[src/rtl/display_scan_ctrl_if.sv]
// Bus bundle between the display scan controller and its data sources / display pins.
// The master side supplies game state and both source words; the slave side drives the display.
interface display_scan_ctrl_if;
    logic [2:0]  presente;
    logic [27:0] display_menu;
    logic [27:0] display_game;
    logic [6:0]  seg;
    logic [3:0]  an;
    logic        src_sel;
    logic        frame_tick;

    modport master (
        output presente, display_menu, display_game,
        input  seg, an, src_sel, frame_tick
    );

    modport slave (
        input  presente, display_menu, display_game,
        output seg, an, src_sel, frame_tick
    );
endinterface

[src/rtl/display_scan_ctrl.sv]
// Shared 4-digit 7-segment scanner: picks menu or game word, snapshots it once per frame,
// scans with a dead-time guard and blanks after game-state changes. Optional: DISP_DIM_PAUSE_EN.
module display_scan_ctrl #(
    parameter int SCAN_DIV     = 50000,
    parameter int GUARD_CYC    = 16,
    parameter int BLANK_FRAMES = 4,
    parameter int COMMON_ANODE = 1
) (
    input  logic                 clk,
    input  logic                 rst,
    display_scan_ctrl_if.slave   bus
);
    localparam int CNT_W   = $clog2(SCAN_DIV);
    localparam int BLANK_W = $clog2(BLANK_FRAMES + 1) + 1;

    localparam logic [2:0] ST_OFF  = 3'd0;
    localparam logic [2:0] ST_GAME = 3'd3;

    localparam logic [6:0]       SEG_OFF   = (COMMON_ANODE != 0) ? 7'h7F : 7'h00;
    localparam logic [3:0]       AN_OFF    = (COMMON_ANODE != 0) ? 4'hF : 4'h0;
    localparam logic [CNT_W-1:0] CNT_LAST  = CNT_W'(SCAN_DIV - 1);
    localparam logic [CNT_W-1:0] CNT_GUARD = CNT_W'(GUARD_CYC);
    localparam logic [CNT_W-1:0] CNT_ZERO  = {CNT_W{1'b0}};
    localparam logic [BLANK_W-1:0] BLANK_ZERO = {BLANK_W{1'b0}};

`ifdef DISP_DIM_PAUSE_EN
    localparam logic [2:0]       ST_PA       = 3'd5;
    localparam logic [CNT_W-1:0] CNT_DIM_END = CNT_W'(GUARD_CYC + SCAN_DIV / 4);
`endif

    typedef enum logic [1:0] {
        IDLE  = 2'd0,
        BLANK = 2'd1,
        SCAN  = 2'd2
    } state_t;

    // With no blanking requested, a state change goes straight to scanning.
    localparam state_t ENTRY_ST = (BLANK_FRAMES == 0) ? SCAN : BLANK;

    state_t             state_r, state_s;
    logic [CNT_W-1:0]   cnt_r, cnt_s, adv_cnt_s;
    logic [1:0]         idx_r, idx_s, adv_idx_s;
    logic [BLANK_W-1:0] blank_r, blank_s, blank_inc_s;
    logic [27:0]        snap_r, snap_s, sel_word_s;
    logic [2:0]         prev_r;
    logic [6:0]         seg_r, seg_s;
    logic [3:0]         an_r, an_s;
    logic               src_r, tick_r, tick_s;
    logic               change_s, wrap_s, frame_wrap_s, lit_s;

    function automatic logic [6:0] digit_drive(input logic [27:0] word, input logic [1:0] k);
        logic [6:0] d;
        case (k)
            2'd0:    d = word[6:0];
            2'd1:    d = word[13:7];
            2'd2:    d = word[20:14];
            default: d = word[27:21];
        endcase
        return (COMMON_ANODE != 0) ? ~d : d;
    endfunction

    // Digit 0 is the leftmost position, wired to the top anode bit.
    function automatic logic [3:0] anode_drive(input logic [1:0] k);
        logic [3:0] a;
        case (k)
            2'd0:    a = 4'b1000;
            2'd1:    a = 4'b0100;
            2'd2:    a = 4'b0010;
            default: a = 4'b0001;
        endcase
        return (COMMON_ANODE != 0) ? ~a : a;
    endfunction

    // Next-state, counters, snapshot and next output values.
    always_comb begin
        sel_word_s   = (bus.presente == ST_GAME) ? bus.display_game : bus.display_menu;
        change_s     = (bus.presente != prev_r);
        wrap_s       = (state_r != IDLE) && (cnt_r == CNT_LAST);
        frame_wrap_s = wrap_s && (idx_r == 2'd3);
        adv_cnt_s    = wrap_s ? CNT_ZERO : (cnt_r + CNT_W'(1));
        adv_idx_s    = wrap_s ? (idx_r + 2'd1) : idx_r;
        blank_inc_s  = blank_r + BLANK_W'(1);

        state_s = state_r;
        cnt_s   = cnt_r;
        idx_s   = idx_r;
        blank_s = blank_r;
        snap_s  = snap_r;
        tick_s  = 1'b0;

        // A state change restarts the frame and wins over a coincident wrap.
        if (change_s) begin
            cnt_s   = CNT_ZERO;
            idx_s   = 2'd0;
            blank_s = BLANK_ZERO;
            snap_s  = sel_word_s;
            state_s = (bus.presente == ST_OFF) ? IDLE : ENTRY_ST;
        end else begin
            case (state_r)
                IDLE: begin
                    cnt_s   = CNT_ZERO;
                    idx_s   = 2'd0;
                    blank_s = BLANK_ZERO;
                    if (bus.presente != ST_OFF) begin
                        state_s = ENTRY_ST;
                        snap_s  = sel_word_s;
                    end else begin
                        state_s = IDLE;
                    end
                end
                BLANK: begin
                    cnt_s = adv_cnt_s;
                    idx_s = adv_idx_s;
                    if (frame_wrap_s) begin
                        tick_s = 1'b1;
                        snap_s = sel_word_s;
                        if (blank_inc_s >= BLANK_W'(BLANK_FRAMES)) begin
                            state_s = SCAN;
                            blank_s = BLANK_ZERO;
                        end else begin
                            blank_s = blank_inc_s;
                        end
                    end else begin
                        blank_s = blank_r;
                    end
                end
                SCAN: begin
                    cnt_s = adv_cnt_s;
                    idx_s = adv_idx_s;
                    if (frame_wrap_s) begin
                        tick_s = 1'b1;
                        snap_s = sel_word_s;
                    end else begin
                        snap_s = snap_r;
                    end
                end
                default: begin
                    state_s = IDLE;
                    cnt_s   = CNT_ZERO;
                    idx_s   = 2'd0;
                    blank_s = BLANK_ZERO;
                end
            endcase
        end

        lit_s = (state_s == SCAN) && (cnt_s >= CNT_GUARD);
`ifdef DISP_DIM_PAUSE_EN
        if ((bus.presente == ST_PA) && (cnt_s >= CNT_DIM_END)) begin
            lit_s = 1'b0;
        end else begin
            lit_s = lit_s;
        end
`endif
        seg_s = lit_s ? digit_drive(snap_s, idx_s) : SEG_OFF;
        an_s  = lit_s ? anode_drive(idx_s) : AN_OFF;
    end

    // State, counters, snapshot and registered display outputs.
    always_ff @(posedge clk) begin
        if (rst) begin
            state_r <= IDLE;
            cnt_r   <= CNT_ZERO;
            idx_r   <= 2'd0;
            blank_r <= BLANK_ZERO;
            snap_r  <= 28'd0;
            prev_r  <= ST_OFF;
            seg_r   <= SEG_OFF;
            an_r    <= AN_OFF;
            src_r   <= 1'b0;
            tick_r  <= 1'b0;
        end else begin
            state_r <= state_s;
            cnt_r   <= cnt_s;
            idx_r   <= idx_s;
            blank_r <= blank_s;
            snap_r  <= snap_s;
            prev_r  <= bus.presente;
            seg_r   <= seg_s;
            an_r    <= an_s;
            src_r   <= (bus.presente == ST_GAME);
            tick_r  <= tick_s;
        end
    end

    assign bus.seg        = seg_r;
    assign bus.an         = an_r;
    assign bus.src_sel    = src_r;
    assign bus.frame_tick = tick_r;
endmodule

[src/flat_wrapper.sv]
// flat-port wrapper written by rule: the top's interface ports become plain ports
module display_scan_ctrl_flat 
#(
    parameter int SCAN_DIV     = 50000,
    parameter int GUARD_CYC    = 16,
    parameter int BLANK_FRAMES = 4,
    parameter int COMMON_ANODE = 1
)
  (clk, rst, bus_presente, bus_display_menu, bus_display_game, bus_seg, bus_an, bus_src_sel, bus_frame_tick);
  display_scan_ctrl_if bus_i ();
  input  logic clk;
  input  logic rst;
  input wire logic [$bits(bus_i.presente)-1:0] bus_presente;
  input wire logic [$bits(bus_i.display_menu)-1:0] bus_display_menu;
  input wire logic [$bits(bus_i.display_game)-1:0] bus_display_game;
  output wire logic [$bits(bus_i.seg)-1:0] bus_seg;
  output wire logic [$bits(bus_i.an)-1:0] bus_an;
  output wire logic [$bits(bus_i.src_sel)-1:0] bus_src_sel;
  output wire logic [$bits(bus_i.frame_tick)-1:0] bus_frame_tick;
  assign bus_i.presente = bus_presente;
  assign bus_i.display_menu = bus_display_menu;
  assign bus_i.display_game = bus_display_game;
  assign bus_seg = bus_i.seg;
  assign bus_an = bus_i.an;
  assign bus_src_sel = bus_i.src_sel;
  assign bus_frame_tick = bus_i.frame_tick;
  display_scan_ctrl #(.SCAN_DIV(SCAN_DIV), .GUARD_CYC(GUARD_CYC), .BLANK_FRAMES(BLANK_FRAMES), .COMMON_ANODE(COMMON_ANODE)) u_core (.clk(clk), .rst(rst), .bus(bus_i));
endmodule
[config.mk]
export PLATFORM = ihp-sg13g2
export DESIGN_NAME = display_scan_ctrl_flat
export DESIGN_NICKNAME = d
export VERILOG_FILES = /design/src/rtl/display_scan_ctrl_if.sv /design/src/rtl/display_scan_ctrl.sv /design/src/flat_wrapper.sv
export SDC_FILE = /design/constraint.sdc
export NUM_CORES = 1
export LEC_CHECK = 0
export BUFFER_PORTS_ARGS = -buffer_cell sg13g2_buf_2
export CORE_MARGIN = 22
export CORE_UTILIZATION = 40
export CTS_CLUSTER_DIAMETER = 80
export CTS_CLUSTER_SIZE = 4
export DETAILED_ROUTE_END_ITERATION = 7
export GPL_TIMING_DRIVEN = 0
export HOLD_SLACK_MARGIN = 0.06
export PLACE_DENSITY = 0.6
export SKIP_CTS_REPAIR_TIMING = 1
export SYNTH_ARGS = -nofsm -noshare
export SYNTH_HDL_FRONTEND = slang
export SYNTH_SLANG_ARGS = --single-unit
[constraint.sdc]
create_clock -name clk -period 1.8 [get_ports clk]
set_input_delay 0.09 -clock clk [delete_from_list [all_inputs] [get_ports clk]]
set_output_delay 0.09 -clock clk [all_outputs]
set_load 0.02 [all_outputs]
==> flow_summary.ini, run 1 <==
[worst_setup_path]
crit_start = u_core.cnt_r[10]
rr_worst_depth = 11
path_max_fanout = 8
setup.worst_path.start_class = flip-flop
cp-end-kind = flip-flop
cp_data_required_time_ps = 2010
worstSetupPathType = reg -> reg
cp.arrival_ps = 1920
r2r-start = u_core.cnt_r[10]

[detailed_routing]
wirelength_um = 17500
drtPass1Iterations = 4
avgViaCountPerCell = 5.72
ant_nets = 0
drt_iter0_drc = 175
vias = 4154
post_drt_wl_per_cell_um = 24.1
drc = 0

[synth]
synth-simple-area-share_pct = 26.4
ys_warn_count = 1
ys_top_cells_by_area = dfrbpq_1, mux2_1, nor4_1
synthesis.area_sq_mm = 0.00750
ys_ff_latch = 66
synth_comb_area_leader = simple AND/OR/NAND/NOR gates
syn_inst = 463
synth-xor-area-share_pct = 3.68
synthFlopType = dfrbpq_1
syn_avg_cell_area_sq_um = 16.2
synthMuxAreaShare_pct = 7.50
synth_compound_area_share_pct = 11.4
ys_seq_area_share_pct = 43.1
ys_types = 36
synth_top_area_share_pct = 43.1
yosys.area.top_type = dfrbpq_1
yosys-top-cells-count = dfrbpq_1, nor4_1, mux2_1, nor2_1, nand2_1
yosysMostFrequentCell = dfrbpq_1

[power_and_ir_drop]
p_leak_nw = 576
irDropWorstVdd_mv = 3.76
totalPowerFinal_mw = 3.54
power.density_mw_per_mm2 = 337

[grt]
grt_max_degree = 17
grt_overflow_total = 0
grt_pass1_wl_um = 25900
track_usage_pct = 6.91
antenna_found_initial = 0
grt_pass1_vias = 4073

[worst_hold_path]
worstHoldPathCells = 4
hold_path.class = in -> reg
hp-start = bus_display_menu[13]

[timing]
drv_fanout = 1
slew_headroom_pct = 84.8
finClkSkew_ps = 5.45
worst_hold_slack_ps = 77.9
min_period_ps = 1710
hold_viol = 0
period_share_pct = 95.0
fmax_mhz = 585
setup_viol = 0
finalMaxSlewViolations = 0
finalWorstSetupSlack_ps = 90.5
max_slew.worst_pin.slew_ps = 380
rsz0062_at_grt = true

[die]
die_h_um = 181
rows = 36
dieArea_sq_mm = 0.0327
die_w_um = 181
initial_core_util_pct = 40.3
io_pins = 74
tap-cell-count = 0
core_sq_mm = 0.0186

[clock_network]
cts_sinks = 66
path_clk_slew_ps = 30
root_buffer = buf_4
cts_tree = done
numCtsBuffers = 17
clock_latency_ps = 330
h-tree-depth = 4
clk_path_buf_depth = 2

[finish]
syn_to_final_growth_pct = 40.0
insertedDiodeCount = 0
nNetsFinal = 775
design_area_sq_mm = 0.0105
fin_cells = 726
layout-drive-gt1-share_pct = 21.8

[run]
maxCapViolCount = 0

[place]
place_hpwl_um = 13100
numPortBuffers = 73
dpl-instance-area_sq_mm = 0.00887
place_congestion = 0.541
pre_cts_ws_ps = -162
dp.cells = 634

[outcome]
violations = max-fanout violations
status = finished, violations left
==> registers in the layout, indices dropped and copies added (netlist names) <==
register               cells
u_core.prev_r              3
u_core.blank_r             2
u_core.state_r             2
u_core.bus.seg             7
u_core.idx_r               2
u_core.bus.src_sel         1
u_core.bus.an              4
u_core.cnt_r              16
u_core.bus.frame_tick      1
u_core.snap_r             28
==> kinds of logic (layout without fill, tap and decap cells) <==
| logic type | after synthesis | in the layout |
|---|---|---|
| multiplexers | 31 | 31 |
| other | 1 | 66 |
| buffers and inverters | 59 | 257 |
| AND/OR/NAND/NOR | 206 | 206 |
| AO/OA/AOI/OAI | 81 | 81 |
| flip-flops | 66 | 66 |
| XOR/XNOR | 19 | 19 |
==> power breakdown <==
part / internal, mW / switching (mW) / total (mW)
sequential: 2.01 / 0.0174 / 2.03
clock: 0.692 / 0.449 / 1.14
combinational: 0.208 / 0.166 / 0.375
==> cell usage in the layout (no fill, tap or decap), drive strengths merged, types with 10 or more instances in the layout <==
master / Yosys / routed
buf: 47 / 185
nor2: 31 / 31
nor4: 39 / 39
inv: 11 / 25
nand4: 11 / 11
nand2: 30 / 30
and2: 10 / 10
o21ai: 14 / 14
mux2: 31 / 31
xor2: 10 / 10
nor3: 23 / 23
dfrbpq: 66 / 66
tiehi: 1 / 66
nand2b: 27 / 27
or4: 10 / 10
a21oi: 27 / 27
dlygate4sd3: 0 / 46
a22oi: 23 / 23
==> worst paths after layout <==
check | slack (ps) | end
worst max-delay path | 90 | u_core.bus.seg[4]
worst min-delay path | 80 | u_core.snap_r[13]
worst min register to register | 300 | u_core.cnt_r[0]
worst max register to register | 90 | u_core.bus.seg[4]
==> routing by layer <==
| layer | routed length [um] | GRT usage [%] |
|---|---|---|
| Metal5 | 0 | 0 |
| Metal4 | 853 | 0.384 |
| Metal3 | 7430 | 11.0 |
| Metal2 | 9200 | 17.0 |
==> worst max-delay path, stage by stage (launching register included) <==
cell	delay, ps
dfrbpq_2	190
buf_8	80
or4_1	210
nor4_2	180
buf_1	130
nand4_1	110
buf_4	110
buf_4	80
buf_8	80
a221oi_1	180
or4_1	130
a21o_1	110
==> through the flow <==
step	utilization, %	setup TNS [ps]
floorplan	-	0
global placement	46.4	0
detailed placement	47.7	-2390
CTS	50.2	-2900
global route	56.4	-76.2
finish	56.4	0
==> cell type report <==
type / instances / area (sq um)
fill: 1028 / 8120
multi-input combinational: 337 / 3760
sequential: 66 / 3240
timing repair buffer: 168 / 1930
buffer: 47 / 566
tie: 66 / 479
clock buffer: 17 / 392
clock inverter: 14 / 76.2
inverter: 11 / 61.7
Note: power is estimated with default switching activity, not from simulation.
==> run 2, diff against run 1 <==
--- a/config.mk
+++ b/config.mk
@@ -5,7 +5,7 @@
 export SDC_FILE = /design/constraint.sdc
 export NUM_CORES = 1
 export LEC_CHECK = 0
-export BUFFER_PORTS_ARGS = -buffer_cell sg13g2_buf_2
+export BUFFER_PORTS_ARGS = -buffer_cell sg13g2_buf_1
 export CORE_MARGIN = 22
 export CORE_UTILIZATION = 40
 export CTS_CLUSTER_DIAMETER = 80
==> constraint.sdc (replaced) <==
create_clock -name clk -period 1.8 [get_ports clk]
set_input_delay 0.36 -clock clk [delete_from_list [all_inputs] [get_ports clk]]
set_output_delay 0.36 -clock clk [all_outputs]
set_load 0.02 [all_outputs]
==> run 2 against run 1 <==
Against the previous run:
- the run still ends with max-fanout violations unresolved
- cell count is 5.8% lower
- routed wire length is 4.6% lower
- non-clock buffer count is 42 lower
- global-route usage is 0.068 points lower
- clock power hardly changed
- combinational power is 25% lower
- sequential share of layout area is 3.0 points higher
- critical path type unchanged
- largest power group unchanged
==> flow_summary.ini, run 2 (same netlist as run 1, synthesis figures left out) <==
[power_and_ir_drop]
pwr-share-clk_pct = 33.1
irDropWorstVdd_mv = 5.44
comb_power_share_pct = 8.2
switchingPower_mw = 0.618
power.density_mw_per_mm2 = 361
p_seq_share_pct = 58.7
p_leak_nw = 606
internal_power_mw = 2.83
switching_share_pct = 17.9

[clock_network]
clk_path_buf_depth = 2
clock_latency_ps = 330
root_buffer = buf_4
cts_tree = done
path_clk_slew_ps = 30
numCtsBuffers = 17
cts_sinks = 66
h-tree-depth = 4

[grt]
gr-max-usage-layer = Metal2
grtUsagemetal2_pct = 17.3
grt_pass1_vias = 4032
antenna_found_initial = 0
grt_pass1_wl_um = 25700
track_usage_pct = 6.84
metal4_usage_pct = 0.0137
grt_overflow_total = 0
use_metal3_pct = 10.8
grt_max_degree = 17

[detailed_routing]
drc = 0
post_drt_wl_per_cell_um = 24.4
wirelength_um = 16700
ant_nets = 0
vias = 4034
drtPass1Iterations = 5
drt_iter0_drc = 298
avgViaCountPerCell = 5.90

[place]
dp.cells = 634
pre_cts_ws_ps = -339
place_congestion = 0.544
dpl-instance-area_sq_mm = 0.00874
place_hpwl_um = 13000
numPortBuffers = 73

[timing]
slew_headroom_pct = 84.5
finClkSkew_ps = 4.79
fmax_mhz = 578
min_period_ps = 1730
finalWorstSetupSlack_ps = 70.6
hold_viol = 0
max_slew.worst_pin.slew_ps = 389
setup_viol = 0
drv_fanout = 1
period_share_pct = 96.1
finalMaxSlewViolations = 0

[die]
rows = 36
tap-cell-count = 0
dieArea_sq_mm = 0.0327
io_pins = 74
core_sq_mm = 0.0186
die_w_um = 181
die_h_um = 181
initial_core_util_pct = 40.3

[worst_setup_path]
worstSetupPathType = reg -> reg
crit_slowest_cell = or4_1
worstPathCellList = or4_1, nor4_2, nand3_1, buf_4, buf_16, buf_8, buf_16, a22oi_1, a22oi_1, a21o_1
slowest_delay_ps = 260
cp-end-kind = flip-flop
cp.arrival_ps = 1940
cp_data_required_time_ps = 2020
setup.worst_path.start_class = flip-flop
path_max_fanout = 8

[finish]
design_area_sq_mm = 0.00955
syn_to_final_growth_pct = 27.4
insertedDiodeCount = 0
top_register = u_core.snap_r
final_common_cell = buf_1
largest_register_ffs = 28
nNetsFinal = 733
fin_util_pct = 51.3
fin_cells = 684
layout-drive-gt1-share_pct = 10.8
final_cell_mix = buf_1, tiehi, dfrbpq_1

[outcome]
violations = max-fanout violations
status = finished, violations left

[worst_hold_path]
hold_path.class = in -> reg

[run]
maxCapViolCount = 0
## run 2: cell count changes in the layout (fill, tap and decap cells not counted), sizes merged
| cell | change |
|---|---|
| buf | +4 |
| dlygate4sd3 | -46 |
## run 2: critical path, delay by kind of cell (launching register included)
kind | cells | cell delay (ps)
flops | 1 | 210
buf+inv | 4 | 340
simple gates | 3 | 640
compound gates | 3 | 410
## run 2: path summary, 6_finish.rpt
check / startpoint / end / slack, ps / cells after the start
worst max-delay path: u_core.cnt_r[10] / u_core.bus.seg[0] / 70 / 10
worst min-delay path: bus_presente[0] / u_core.prev_r[0] / 240 / 3
worst max register to register: u_core.cnt_r[10] / u_core.bus.seg[0] / 70 / 10
worst min register to register: u_core.snap_r[9] / u_core.snap_r[9] / 300 / 2
## run 2: area by class of cell
| class | count | area, sq um |
|---|---|---|
| Buffer | 47 | 539 |
| Clock buffer | 17 | 392 |
| Clock inverter | 14 | 76.2 |
| Fill cell | 1109 | 9060 |
| Inverter | 11 | 61.7 |
| Multi-Input combinational cell | 337 | 3720 |
| Sequential cell | 66 | 3240 |
| Tie cell | 66 | 479 |
| Timing Repair Buffer | 126 | 1050 |
## run 2: power by group through the flow
stage | logic, mW | clock network, mW | registers [mW]
global route | 0.314 | 1.23 | 2.03
finish | 0.282 | 1.14 | 2.02
detailed placement | 0.263 | 0 | 2.04
CTS | 0.265 | 1.17 | 2.02
floorplan | 0.174 | 0 | 2.04
global placement | 0.243 | 0 | 2.04
## run 2: per-stage QoR
step	setup TNS (ps)	power (mW)	hold WS, ps
floorplan	0	2.21	278
global placement	-800	2.28	289
detailed placement	-5940	2.31	293
CTS	-2800	3.46	217
global route	-86.5	3.57	234
finish	0	3.45	240
## run 2: layer usage
metal   wire length, um  vias to the layer above
Metal4              725                        2
Metal5               15                        -
Metal2             8650                     1798
Metal3             7290                      143
Metal1                -                     2091
